File: config.mk
export PLATFORM = ihp-sg13g2
export DESIGN_NAME = signed_bcd_addsub_ctrl
export DESIGN_NICKNAME = d
export VERILOG_FILES = /design/src/rtl/signed_bcd_addsub_ctrl_pkg.sv /design/src/rtl/bcd_digit_addsub.sv /design/src/rtl/mag_cmp12.sv /design/src/rtl/signed_bcd_addsub_ctrl.sv
export SDC_FILE = /design/constraint.sdc
export NUM_CORES = 1
export LEC_CHECK = 0
export BUFFER_PORTS_ARGS = -buffer_cell sg13g2_buf_2
export CAP_MARGIN = 15
export CELL_PAD_IN_SITES_DETAIL_PLACEMENT = 1
export CELL_PAD_IN_SITES_GLOBAL_PLACEMENT = 1
export CORE_ASPECT_RATIO = 1.25
export CORE_MARGIN = 20
export CORE_UTILIZATION = 46
export DETAILED_ROUTE_END_ITERATION = 8
export GPL_TIMING_DRIVEN = 1
export PLACE_DENSITY_LB_ADDON = 0.08
export SLEW_MARGIN = 15
export SYNTH_ARGS = -nofsm -noshare
export SYNTH_HDL_FRONTEND = slang
export SYNTH_SLANG_ARGS = --single-unit
File: constraint.sdc
create_clock -name clk -period 2.6 [get_ports clk]
set_input_delay 0.78 -clock clk [delete_from_list [all_inputs] [get_ports clk]]
set_output_delay 0.78 -clock clk [all_outputs]
set_load 0.005 [all_outputs]
File: src/rtl/signed_bcd_addsub_ctrl_pkg.sv
// ---------------------------------------------------------------------------
// signed_bcd_addsub_ctrl_pkg : state encoding, BCD constants and digit helpers
// Rev 1.0
// ---------------------------------------------------------------------------
`default_nettype none

package signed_bcd_addsub_ctrl_pkg;

  typedef enum logic [2:0] {
    IDLE = 3'd0,
    CMP  = 3'd1,
    DIG0 = 3'd2,
    DIG1 = 3'd3,
    DIG2 = 3'd4,
    FIN  = 3'd5
  } state_e;

  localparam logic [4:0] BCD_MAX_DIGIT = 5'd9;
  localparam logic [4:0] BCD_RADIX     = 5'd10;

  localparam logic OP_ADD = 1'b0;
  localparam logic OP_SUB = 1'b1;

  function automatic logic [3:0] bcd_digit(input logic [11:0] v, input logic [1:0] idx);
    logic [3:0] d;
    case (idx)
      2'd0:    d = v[3:0];
      2'd1:    d = v[7:4];
      default: d = v[11:8];
    endcase
    return d;
  endfunction

  function automatic logic has_bad_digit(input logic [11:0] v);
    return ({1'b0, v[3:0]}  > BCD_MAX_DIGIT) ||
           ({1'b0, v[7:4]}  > BCD_MAX_DIGIT) ||
           ({1'b0, v[11:8]} > BCD_MAX_DIGIT);
  endfunction

endpackage

`default_nettype wire

File: src/rtl/bcd_digit_addsub.sv
// ---------------------------------------------------------------------------
// bcd_digit_addsub : combinational single BCD digit add/subtract with carry
// Rev 1.0
// ---------------------------------------------------------------------------
`default_nettype none

module bcd_digit_addsub
  import signed_bcd_addsub_ctrl_pkg::*;
(
  input  logic [3:0] x_i,
  input  logic [3:0] y_i,
  input  logic       cin_i,
  input  logic       mode_i,
  output logic [3:0] r_o,
  output logic       cout_o
);

  logic [4:0] sum;
  logic [4:0] diff;

  always_comb begin
    sum    = {1'b0, x_i} + {1'b0, y_i} + {4'd0, cin_i};
    diff   = {1'b0, x_i} - {1'b0, y_i} - {4'd0, cin_i};
    r_o    = 4'd0;
    cout_o = 1'b0;
    if (mode_i == OP_ADD) begin
      if (sum > BCD_MAX_DIGIT) begin
        r_o    = sum[3:0] - BCD_RADIX[3:0];
        cout_o = 1'b1;
      end else begin
        r_o = sum[3:0];
      end
    end else begin
      // Digits are at most 9, so diff lies in -10..9 and bit 4 is the sign.
      if (diff[4]) begin
        r_o    = diff[3:0] + BCD_RADIX[3:0];
        cout_o = 1'b1;
      end else begin
        r_o = diff[3:0];
      end
    end
  end

endmodule

`default_nettype wire

File: src/rtl/mag_cmp12.sv
// ---------------------------------------------------------------------------
// mag_cmp12 : 12-bit unsigned magnitude comparator (L/E/G)
// Rev 1.0
// ---------------------------------------------------------------------------
`default_nettype none

module mag_cmp12 (
  input  logic [11:0] a_i,
  input  logic [11:0] b_i,
  output logic        lt_o,
  output logic        eq_o,
  output logic        gt_o
);

  assign lt_o = (a_i <  b_i);
  assign eq_o = (a_i == b_i);
  assign gt_o = (a_i >  b_i);

endmodule

`default_nettype wire

File: src/rtl/signed_bcd_addsub_ctrl.sv
// ---------------------------------------------------------------------------
// signed_bcd_addsub_ctrl : signed 3-digit BCD add/sub sequencer, LSD first.
// Optional macro BCD_SAT_EN saturates add overflow to 999.  Rev 1.0
// ---------------------------------------------------------------------------
`default_nettype none

module signed_bcd_addsub_ctrl
  import signed_bcd_addsub_ctrl_pkg::*;
#(
  parameter int   DIGITS    = 3,
  parameter logic ZERO_SIGN = 1'b0
) (
  input  logic       clk,
  input  logic       rst,
  input  logic       start,
  input  logic       op,
  input  logic       SA,
  input  logic [3:0] A2,
  input  logic [3:0] A1,
  input  logic [3:0] A0,
  input  logic       SB,
  input  logic [3:0] B2,
  input  logic [3:0] B1,
  input  logic [3:0] B0,
  output logic       busy,
  output logic       done,
  output logic       SR,
  output logic [3:0] R2,
  output logic [3:0] R1,
  output logic [3:0] R0,
  output logic       ovf,
  output logic       err
);

  localparam logic [1:0] LAST_DIG = 2'(DIGITS - 1);

  state_e      state_q, state_d;
  logic        op_q, op_d;
  logic        sa_q, sa_d;
  logic        sb_q, sb_d;
  logic [11:0] a_q, a_d;
  logic [11:0] b_q, b_d;
  logic        lt_q, lt_d;
  logic        eq_q, eq_d;
  logic        gt_q, gt_d;
  logic        eff_sub_q, eff_sub_d;
  logic        c_q, c_d;
  logic [11:0] r_q, r_d;
  logic        sr_q, sr_d;
  logic        ovf_q, ovf_d;
  logic        err_q, err_d;

  logic        cmp_lt, cmp_eq, cmp_gt;
  logic        swap;
  logic        sign_sel;
  logic [1:0]  dig_idx;
  logic [3:0]  x_dig, y_dig, dig_r;
  logic        dig_c;
  logic        dig_mode;
  logic [11:0] r_cur;
  logic        ovf_add;

  mag_cmp12 u_cmp (
    .a_i  (a_q),
    .b_i  (b_q),
    .lt_o (cmp_lt),
    .eq_o (cmp_eq),
    .gt_o (cmp_gt)
  );

  // Subtracting the smaller magnitude from the larger keeps the final borrow at 0.
  assign swap     = eff_sub_q & lt_q & ~(eq_q | gt_q);
  assign sign_sel = swap ? (sb_q ^ op_q) : sa_q;
  assign dig_mode = eff_sub_q ? OP_SUB : OP_ADD;

  always_comb begin
    case (state_q)
      DIG1:    dig_idx = 2'd1;
      DIG2:    dig_idx = 2'd2;
      default: dig_idx = 2'd0;
    endcase
  end

  assign x_dig = bcd_digit(swap ? b_q : a_q, dig_idx);
  assign y_dig = bcd_digit(swap ? a_q : b_q, dig_idx);

  bcd_digit_addsub u_digit (
    .x_i    (x_dig),
    .y_i    (y_dig),
    .cin_i  (c_q),
    .mode_i (dig_mode),
    .r_o    (dig_r),
    .cout_o (dig_c)
  );

  always_comb begin
    state_d   = state_q;
    op_d      = op_q;
    sa_d      = sa_q;
    sb_d      = sb_q;
    a_d       = a_q;
    b_d       = b_q;
    lt_d      = lt_q;
    eq_d      = eq_q;
    gt_d      = gt_q;
    eff_sub_d = eff_sub_q;
    c_d       = c_q;
    r_d       = r_q;
    sr_d      = sr_q;
    ovf_d     = ovf_q;
    err_d     = err_q;
    ovf_add   = 1'b0;
    r_cur     = r_q;

    case (dig_idx)
      2'd0:    r_cur[3:0]  = dig_r;
      2'd1:    r_cur[7:4]  = dig_r;
      default: r_cur[11:8] = dig_r;
    endcase

    case (state_q)
      IDLE: begin
        if (start) begin
          op_d    = op;
          sa_d    = SA;
          sb_d    = SB;
          a_d     = {A2, A1, A0};
          b_d     = {B2, B1, B0};
          r_d     = 12'd0;
          sr_d    = 1'b0;
          ovf_d   = 1'b0;
          err_d   = 1'b0;
          state_d = CMP;
        end
      end
      CMP: begin
        lt_d = cmp_lt;
        eq_d = cmp_eq;
        gt_d = cmp_gt;
        c_d  = 1'b0;
        if (has_bad_digit(a_q) || has_bad_digit(b_q)) begin
          err_d   = 1'b1;
          r_d     = 12'd0;
          sr_d    = ZERO_SIGN;
          ovf_d   = 1'b0;
          state_d = FIN;
        end else begin
          eff_sub_d = (op_q == OP_SUB) ^ sa_q ^ sb_q;
          state_d   = DIG0;
        end
      end
      DIG0, DIG1, DIG2: begin
        r_d = r_cur;
        c_d = dig_c;
        if (dig_idx == LAST_DIG) begin
          ovf_add = ~eff_sub_q & dig_c;
          ovf_d   = ovf_add;
`ifdef BCD_SAT_EN
          if (ovf_add) begin
            r_d = 12'h999;
          end
`endif
          sr_d    = (r_d == 12'd0) ? ZERO_SIGN : sign_sel;
          state_d = FIN;
        end else begin
          state_d = (state_q == DIG0) ? DIG1 : DIG2;
        end
      end
      FIN: begin
        state_d = IDLE;
      end
      default: begin
        state_d = IDLE;
      end
    endcase
  end

  always_ff @(posedge clk) begin
    if (rst) begin
      state_q   <= IDLE;
      op_q      <= 1'b0;
      sa_q      <= 1'b0;
      sb_q      <= 1'b0;
      a_q       <= 12'd0;
      b_q       <= 12'd0;
      lt_q      <= 1'b0;
      eq_q      <= 1'b0;
      gt_q      <= 1'b0;
      eff_sub_q <= 1'b0;
      c_q       <= 1'b0;
      r_q       <= 12'd0;
      sr_q      <= 1'b0;
      ovf_q     <= 1'b0;
      err_q     <= 1'b0;
    end else begin
      state_q   <= state_d;
      op_q      <= op_d;
      sa_q      <= sa_d;
      sb_q      <= sb_d;
      a_q       <= a_d;
      b_q       <= b_d;
      lt_q      <= lt_d;
      eq_q      <= eq_d;
      gt_q      <= gt_d;
      eff_sub_q <= eff_sub_d;
      c_q       <= c_d;
      r_q       <= r_d;
      sr_q      <= sr_d;
      ovf_q     <= ovf_d;
      err_q     <= err_d;
    end
  end

  assign busy = (state_q != IDLE);
  assign done = (state_q == FIN);
  assign SR   = sr_q;
  assign R2   = r_q[11:8];
  assign R1   = r_q[7:4];
  assign R0   = r_q[3:0];
  assign ovf  = ovf_q;
  assign err  = err_q;

endmodule

`default_nettype wire

==> results of run 1 <==
logic make-up after synthesis:
group	Yosys count
AO/OA/AOI/OAI	169
AND/OR/NAND/NOR	248
flip-flops	50
multiplexers	3
buffers and inverters	79
other	1
XOR/XNOR	16
worst max-delay path, stage by stage, from the launching register on:
cell             delay (ns)
sg13g2_dfrbpq_1        0.28
sg13g2_buf_1           0.14
sg13g2_buf_1           0.16
sg13g2_a221oi_1        0.13
sg13g2_o21ai_1         0.16
sg13g2_buf_1           0.19
sg13g2_nand2_1         0.23
sg13g2_nand3_1         0.19
sg13g2_a221oi_1        0.13
sg13g2_a21o_1          0.19
sg13g2_xnor2_1         0.10
sg13g2_buf_2           0.12
sg13g2_o21ai_1         0.07
sg13g2_a21o_1          0.14
sg13g2_a21oi_1         0.07
power breakdown:
| part | total [W] | internal, W | switching [W] |
|---|---|---|---|
| clock network | 0.000314 | 0.000135 | 0.000179 |
| logic | 0.00102 | 0.000394 | 0.000625 |
| registers | 0.00120 | 0.00113 | 0.0000676 |
| total | 0.00254 | 0.00166 | 0.000872 |
through the flow:
stage                     cell area, um^2  setup slack, ns  TNS [ns]
after global routing                 8140          -0.0249    -0.139
after global placement               7860            0.210         0
after detailed placement             7860           0.0806         0
after floorplan                      7610            0.747         0
final                                8140            0.158         0
after CTS                            8020           0.0408         0
worst max-delay path by stage:
stage | to | cells after the start | slack, ns | startpoint
floorplan | SR$_SDFFE_PP0P_ | 14 | 0.75 | state_q[0]$_SDFFE_PP0P_
global placement | r_q[5]$_SDFFE_PP0P_ | 12 | 0.21 | state_q[0]$_SDFFE_PP0P_
detailed placement | r_q[5]$_SDFFE_PP0P_ | 12 | 0.08 | state_q[0]$_SDFFE_PP0P_
CTS | r_q[5]$_SDFFE_PP0P_ | 12 | 0.04 | state_q[0]$_SDFFE_PP0P_
global route | r_q[7]$_SDFFE_PP0P_ | 14 | -0.02 | state_q[0]$_SDFFE_PP0P_
finish | r_q[5]$_SDFFE_PP0P_ | 14 | 0.16 | state_q[1]$_SDFFE_PP0P_
timing repair:
| action | CTS | global route |
|---|---|---|
| setup endpoints to repair | 0 | 10 |
| gates resized for setup | 0 | 1 |
| setup buffers | 0 | 15 |
placed cells by master, fill, tap and decap left out, types with 2 or more instances in the layout:
cell / instances
sg13g2_a21oi_1: 69
sg13g2_inv_1: 30
sg13g2_or3_1: 2
sg13g2_a22oi_1: 16
sg13g2_nor2b_1: 22
sg13g2_and4_1: 2
sg13g2_dfrbpq_1: 50
sg13g2_nor3_1: 14
sg13g2_or4_1: 4
sg13g2_mux2_1: 2
sg13g2_a221oi_1: 16
sg13g2_xnor2_1: 10
sg13g2_nor4_2: 2
sg13g2_or2_1: 6
sg13g2_and3_1: 3
sg13g2_tiehi: 50
sg13g2_nor2_1: 34
sg13g2_nand3_1: 14
sg13g2_nand2b_1: 18
sg13g2_o21ai_1: 55
sg13g2_nor2_2: 2
sg13g2_buf_4: 9
sg13g2_xor2_1: 6
sg13g2_nand4_1: 7
sg13g2_buf_1: 57
sg13g2_and2_1: 15
sg13g2_nand2_1: 87
sg13g2_nor4_1: 9
sg13g2_a21o_1: 13
sg13g2_buf_2: 49
sg13g2_nand3b_1: 4
state kept, by name (all words and copies together), names as in the netlist:
register	cells
sa_q	1
a_q	12
err	1
eq_q	1
sb_q	1
ovf	1
SR	1
b_q	12
eff_sub_q	1
r_q	12
op_q	1
gt_q	1
c_q	1
lt_q	1
state_q	3
layout make-up:
cell class                 count  area share [%]
clock buffer                   9            1.61
sequential                    50            30.1
timing repair buffer         106            10.5
inverter                      25            1.69
clock inverter                 6           0.401
tie                           50            4.46
multi-input combinational    436            51.2
metal layers:
layer | up-vias | GRT usage [%]
Metal5 | - | 0
Metal4 | 0 | 0.0495
Metal3 | 120 | 11.2
Metal2 | 2021 | 25.4
Metal1 | 2171 | -
==> impl_summary.md, run 1 <==
Synthesis
Sorting the synthesized cells by how often they occur yields sg13g2_nand2_1 (87), sg13g2_a21oi_1 (69), sg13g2_o21ai_1 (55). sg13g2_dfrbpq_1 takes more of the synthesized area than any other cell. By area the synthesized netlist is led by sg13g2_dfrbpq_1 (34%), sg13g2_nand2_1 (8.7%), sg13g2_a21oi_1 (8.6%). The synthesized netlist devotes 23.4% of its cell area to compound gates. The fraction of the mapped netlist area in simple logic gates is 29.8%.

By area, the combinational part of the netlist is dominated by simple AND/OR/NAND/NOR gates. The number of unique standard cell types used by synthesis is 37. The average cell area after synthesis is 12.8 um^2. Multiplexer cells account for 1.03% of the synthesized area. The cell area after synthesis is 7250 um^2. The warning count from the yosys run is 1.

Counting every instance in the synthesized netlist gives 566. The most numerous cell in the Yosys netlist is sg13g2_nand2_1. Of the synthesized area, sequential elements account for 33.8%. For this run, the leading register cell type out of synthesis is sg13g2_dfrbpq_1. The xor-xnor portion of the synthesized cell area is ~3.2%. After synthesis the netlist holds a flip-flop and latch count of 50. The synthesized design devotes to its leading area cell type 33.8% of total area.

Pwr
The cell leakage power is 392 nW. The completed layout was analyzed and its total power is 0.00254 W. The power density normalized to cell area is 312 nW/um^2. The worst IR drop on VDD is ~0.0062 V.

Place
In this run, placement finished with an instance count of 652. Input and output buffers added on the ports amount to 46. Detailed placement finished with a half-perimeter wire length of between 10000 and 15000 um. Routability-driven placement finished with a final weighted congestion of 0.528.

Min path
The worst min-delay path category is register to register. In this run the most critical hold path is launched from r_q[6]$_SDFFE_PP0P_. The worst hold path terminates at r_q[6]$_SDFFE_PP0P_. The number of cells traversed by the worst hold path is 2.

Detailed routing
Across all layers, the routed design uses between 4000 and 5000 vias. The first-pass iteration count of the detailed router is 4. After detailed routing, the Metal4 layer carries ~900 um of wire.

After detailed routing, the number of vias per cell comes to 6.32. The topmost layer with routed signal wires is Metal4. The average wire per standard cell is ~26 um. The detailed router finished its first iteration with 320 violations. The Metal3 layer wire length in the routed design is approximately 6600 um. The total length of routed wires is 18000 um. In the routed design, unresolved DRC markers number 0.

The final antenna-violating net count is 0. In the final routing, the length of wire on Metal2 measures 10500 um.

Global route
The number of antenna violations at the first check in global routing is 0. The via count of the first global-routing pass is 4237. The wire length of the first global-routing pass is 27900 um. Entering global routing, the biggest net connects 9 pins.

The all-layer global routing usage is 8.73%. The total overflow left after global routing is 0.

Setup path
In this run the register-to-register setup slack is 0.16 ns. The launching element type of the critical path is a register. Data arrives at the worst endpoint at 2.55 ns.

The endpoint identified for the worst register-to-register timing path is r_q[5]$_SDFFE_PP0P_. The worst reg2reg path depth is 14. The largest fanout of any net on the critical path is 8. The critical path data required time is 2.71 ns.

The worst register-to-register path begins at state_q[1]$_SDFFE_PP0P_. The critical path capture point type is a register. The class of the most critical setup path is register to register.

Clock tree
Clock-pin slew was measured on the worst setup and hold paths at 0.05 ns. The clock passes through at most 2 buffers. The clock drives 50 sinks.

The number of CTS-inserted buffers is 9. The post-cts hold buffer count is 0. The maximum level of the CTS H-tree is 3. The clock latency on the worst-skew pair is 0.24 ns. In this run the clock root is driven by a sg13g2_buf_4. The clock tree from TritonCTS is built.

STA
The final hold slack is 0.305 ns. In this run the tightest slew margin relative to its limit is 82.6%. Subtracting the final worst setup slack from the clock period gives 2.44 ns. The max-fanout violation count was 0. The total count of max-transition violations in the final report came to 0.

The number of hold violations in the final report is 0. The worst clock skew is 0.00699 ns. The maximum clock frequency is ~0.4 GHz.

Setup violations remaining at the end of the flow were counted as 0. The actual transition at the worst max-transition pin is between 0.4 and 0.5 ns. The final critical path takes up 93.9% of the cycle.

Layout
The sequential cell area is between 2000 and 2500 um^2. The number of antenna diodes in the final layout is 0. In the final design database the tool counted 708 nets. The fraction of layout instances using a drive strength above 1 is approximately a tenth. The area overhead of the layout relative to synthesis is 12.2%. Once layout is complete, the utilization of the core stands at 53.5%. The filler-free cell count of the finished design is 682. The filler cells instantiated in the layout total 1195. The total area of multi-input combinational cells is 4170 um^2.

Die
The tap cell count is 0. In this run the horizontal extent of the chip is 152 um. The initial utilization of the core area, before any placement, comes to 47.7%.

The cell row count is 36. The core region area is 15200 um^2. The die covers 27500 um^2. The number of ports placed on the die boundary is 47. The die boundary height is 180 um.

Job
Max-cap violations in this run came to 0.

Outcome
The run finished with clean final reports.
(Power assumes the default switching activity.)
==> inputs of run 2 (changes only) <==
Settings changed: SYNTH_HIERARCHICAL set to 1.
==> impl_summary.md, run 2 <==
Outcome
Result of the run: complete, but fails checks (was finished clean). The final reports fail on setup timing.

Clock tree
The maximum level of the CTS H-tree is 3 (unchanged). The clock latency on the worst-skew pair is 0.25 ns (was 0.24 ns). The clock net sink count came to 50 (unchanged). The number of CTS-inserted buffers came to 9 (unchanged).

The clock tree from TritonCTS is built (unchanged). The CTS root buffer was sg13g2_buf_4 (unchanged). The clock tree buffer depth came to 2 (unchanged). The post-cts hold buffer count is 0 (unchanged). The clock slew seen by the registers of the worst setup and hold paths is 0.06 ns (was 0.05 ns).

Setup path
The cell type group with the largest total delay on the critical path is buffers and inverters (was compound AO/OA/AOI/OAI gates). The critical path data required time is 2.74 ns (was 2.71 ns). The cell with the largest stage delay on the worst path is sg13g2_dfrbpq_2 (was sg13g2_dfrbpq_1). The class of the most critical setup path is register to register (unchanged). The most prevalent standard cell on the critical path is sg13g2_buf_1 (unchanged).

The largest stage delay on the critical path came to 0.22 ns (was 0.28 ns). The buffering stage count on the worst path with inverters included came to 28 (was 4). The data arrival time at the worst-slack endpoint is 2.89 ns (was 2.55 ns). The critical path capture point type is a register (unchanged). The launching element type of the critical path was a register (unchanged). The largest fanout of any net on the critical path was 4 (was 8).

Detailed routing
The total length of routed wires is 18900 um (was 18000 um). The first-pass iteration count of the detailed router came to 5 (was 4). The average wire per standard cell is 25.6 um (was 26.5 um). The total vias in the final route came to 4541 (was 4312). The violation count after the first detailed-routing iteration is 286 (was 320). The amount of wire on Metal4 after detailed routing came to 1250 um (was 887 um). The DRC violation count after routing is 0 (unchanged). The Metal3 layer wire length in the routed design is 7020 um (was 6630 um).

The Metal2 layer wirelength in the final routing came to 10600 um (was 10500 um). The final antenna-violating net count came to 0 (unchanged). The via count normalized by instance count came to 6.14 (was 6.32).

Die
The cell row count is 36 (unchanged). The tap cell count was 0 (unchanged). The die boundary height is 179 um (was 180 um). The die outline width is 151 um (was 152 um). The full die area is 27100 um^2 (was 27500 um^2).

The core region area is 15100 um^2 (was 15200 um^2). The number of ports placed on the die boundary is 47 (unchanged). The starting density of the core came to 47.2% (was 47.7%).

Global route
The number of antenna violations at the first check in global routing came to 0 (unchanged). The largest net degree at the start of global routing is 9 (unchanged). The remaining global-route overflow came to 0 (unchanged).

The via count of the first global-routing pass is 4305 (was 4237). The all-layer global routing usage is 8.80% (was 8.73%). The wire length of the first global-routing pass came to 27700 um (was 27900 um).

Layout
The area overhead of the layout relative to synthesis is 22.3% (was 12.2%). The final net count is 766 (was 708). The total area of multi-input combinational cells was 4210 um^2 (was 4170 um^2). The antenna cell count is 0 (unchanged).

Top flop regs: a_q x12, b_q x12, r_q x12 (unchanged). The fraction of layout instances using a drive strength above 1 is 15.1% (was 9.68%). The layout filler cell count is 1180 (was 1195). The sequential cell area was 2450 um^2 (about the same). The most common cell after layout, fill and taps aside is sg13g2_buf_1 (was sg13g2_nand2_1). Commonest cells after routing, fill and taps aside: sg13g2_buf_1 (102), sg13g2_nand2_1 (88), sg13g2_a21oi_1 (63) (was sg13g2_nand2_1 (87), sg13g2_a21oi_1 (69), sg13g2_buf_1 (57)). The area of all placed cells without fillers was 8710 um^2 (was 8140 um^2).

Synthesis
Leading post-synthesis cells by cell area: sg13g2_dfrbpq_1 (34%), sg13g2_nand2_1 (9.1%), sg13g2_a21oi_1 (8.4%) (was sg13g2_dfrbpq_1 (34%), sg13g2_nand2_1 (8.7%), sg13g2_a21oi_1 (8.6%)). The compound-gate portion of the synthesized area is 21.9% (was 23.4%). The register area share after synthesis came to 34.4% (was 33.8%). The number of standard cells after synthesis is 539 (was 566). Leading cell types by count after synthesis: sg13g2_nand2_1 (89), sg13g2_a21oi_1 (66), sg13g2_o21ai_1 (57) (was sg13g2_nand2_1 (87), sg13g2_a21oi_1 (69), sg13g2_o21ai_1 (55)). The number of unique standard cell types used by synthesis is 41 (was 37). The cell accounting for the most synthesized area is sg13g2_dfrbpq_1 (unchanged). The most frequently used flop master after synthesis is sg13g2_dfrbpq_1 (unchanged). The most numerous cell in the Yosys netlist was sg13g2_nand2_1 (unchanged). The area share of the largest cell type after synthesis is 34.4% (was 33.8%). The fraction of the mapped netlist area in simple logic gates was 28.5% (was 29.8%).

The xor-xnor portion of the synthesized cell area was 4.08% (was 3.20%). The average cell area after synthesis is 13.2 um^2 (was 12.8 um^2). The combinational family with the most area after synthesis is simple AND/OR/NAND/NOR gates (unchanged). The synthesized flop and latch total was 50 (unchanged). The cell area after synthesis is 7120 um^2 (was 7250 um^2). The post-synthesis mux area share is 3.34% (was 1.03%). The warning count from the yosys run is 5 (was 1).

Pwr
The power density normalized to cell area is 305 nW/um^2 (was 312 nW/um^2). The worst IR drop on VDD came to 0.00385 V (was 0.00618 V). The cell leakage power is 345 nW (was 392 nW).

STA
The relative slew slack is 84.8% (was 82.6%). The total of endpoints with negative setup slack in the final report was 2 (was 0). The period utilization is 106% (was 93.9%). The total count of max-transition violations in the final report came to 0 (unchanged). The worst clock skew is 0.00952 ns (was 0.00699 ns). The maximum clock frequency is 0.363 GHz (was 0.410 GHz). The shortest clock period the worst path allows after layout is 2.75 ns (was 2.44 ns). The final hold slack is 0.301 ns (was 0.305 ns). The actual transition at the worst max-transition pin is 0.380 ns (was 0.436 ns). The worst-case setup margin in the final layout came to -0.155 ns (was 0.158 ns). The max-fanout violation count was 0 (unchanged). The number of hold violations in the final report is 0 (unchanged). Setup repair after global routing could not meet its margin everywhere.

Place
The cell area reported after detailed placement was 8010 um^2 (was 7860 um^2). The last weighted congestion value of the routability-driven placer came to 0.493 (was 0.528). The number of port buffers is 46 (unchanged). The total half-perimeter wirelength after legalization and detailed placement is 13900 um (was 14600 um).

Min path
The worst min-delay path category is register to register (unchanged).

Job
The max-cap check violation count was 0 (unchanged).
-- run 2: changes by cell type after synthesis, moves of 6 or more --
cell             delta
sg13g2_buf_1       -17
sg13g2_buf_2       -12
sg13g2_a21o_1       -8
sg13g2_nand2b_1     -6
sg13g2_inv_1        +7
sg13g2_a221oi_1     -8
sg13g2_and2_1       -7
sg13g2_nor4_1       -6
sg13g2_a22oi_1      +7
sg13g2_mux2_1      +10
-- run 2: final timing paths --
kind / from / to / slack, ns / cells past startpoint
worst min-delay path: lt_q$_SDFFE_PP0P_ / lt_q$_SDFFE_PP0P_ / 0.30 / 2
worst min register to register: lt_q$_SDFFE_PP0P_ / lt_q$_SDFFE_PP0P_ / 0.30 / 2
worst max-delay path: state_q[0]$_SDFFE_PP0P_ / state_q[0]$_SDFFE_PP0P_ / -0.15 / 31
worst max register to register: state_q[0]$_SDFFE_PP0P_ / state_q[0]$_SDFFE_PP0P_ / -0.15 / 31
-- run 2: final cells by class --
| type | instances | share of cell area (%) |
|---|---|---|
| Multi-Input combinational cell | 428 | 48.3 |
| Sequential cell | 50 | 28.2 |
| Timing Repair Buffer | 165 | 15.5 |
| Tie cell | 50 | 4.17 |
| Inverter | 32 | 2.02 |
| Clock buffer | 9 | 1.50 |
| Clock inverter | 6 | 0.375 |
-- run 2: tightest hold or removal path, stage by stage (launching register included) --
cell and delay [ns]:
sg13g2_dfrbpq_1 0.19, sg13g2_nand2_1 0.03, sg13g2_a21oi_1 0.05
-- run 2: what timing repair did --
| item | in CTS | in global routing |
|---|---|---|
| resized for setup | 10 | 31 |
| setup buffers | 4 | 50 |
| pin swaps | 2 | 22 |
| endpoints found under the setup margin | 1 | 7 |
-- run 2: stage by stage --
stage,worst slack [ns],total power (W),util (%),setup TNS [ns],cells
2_1_floorplan,0.0459,0.00196,-,0,588
3_3_place_gp,0.0298,0.00217,53.1,0,672
3_5_place_dp,-0.108,0.00221,53.1,-0.108,672
4_1_cts,0.00541,0.00254,54.6,0,691
5_1_grt,-0.357,0.00281,57.7,-0.609,740
6_report,-0.155,0.00265,57.7,-0.156,740
-- run 2: logic make-up (layout without fill, tap and decap cells) --
kind of cell / count (synthesis) / after routing
mux: 13 / 13
flops: 50 / 50
xor+xnor: 20 / 20
simple gates: 235 / 235
buf+inv: 60 / 212
compound gates: 160 / 160
other cells: 1 / 50
-- run 2: report_power, final --
group / switching (W) / total, W / internal, W
logic: 0.000640 / 0.00110 / 0.000465
registers: 0.0000731 / 0.00123 / 0.00116
clock network: 0.000186 / 0.000321 / 0.000135
total: 0.000898 / 0.00265 / 0.00176
-- run 2: routing by layer --
layer	global-route usage, %	share of wire (%)
Metal3	11.9	37
Metal2	24.7	56
Metal4	0.437	6.6
Metal5	0	0.21
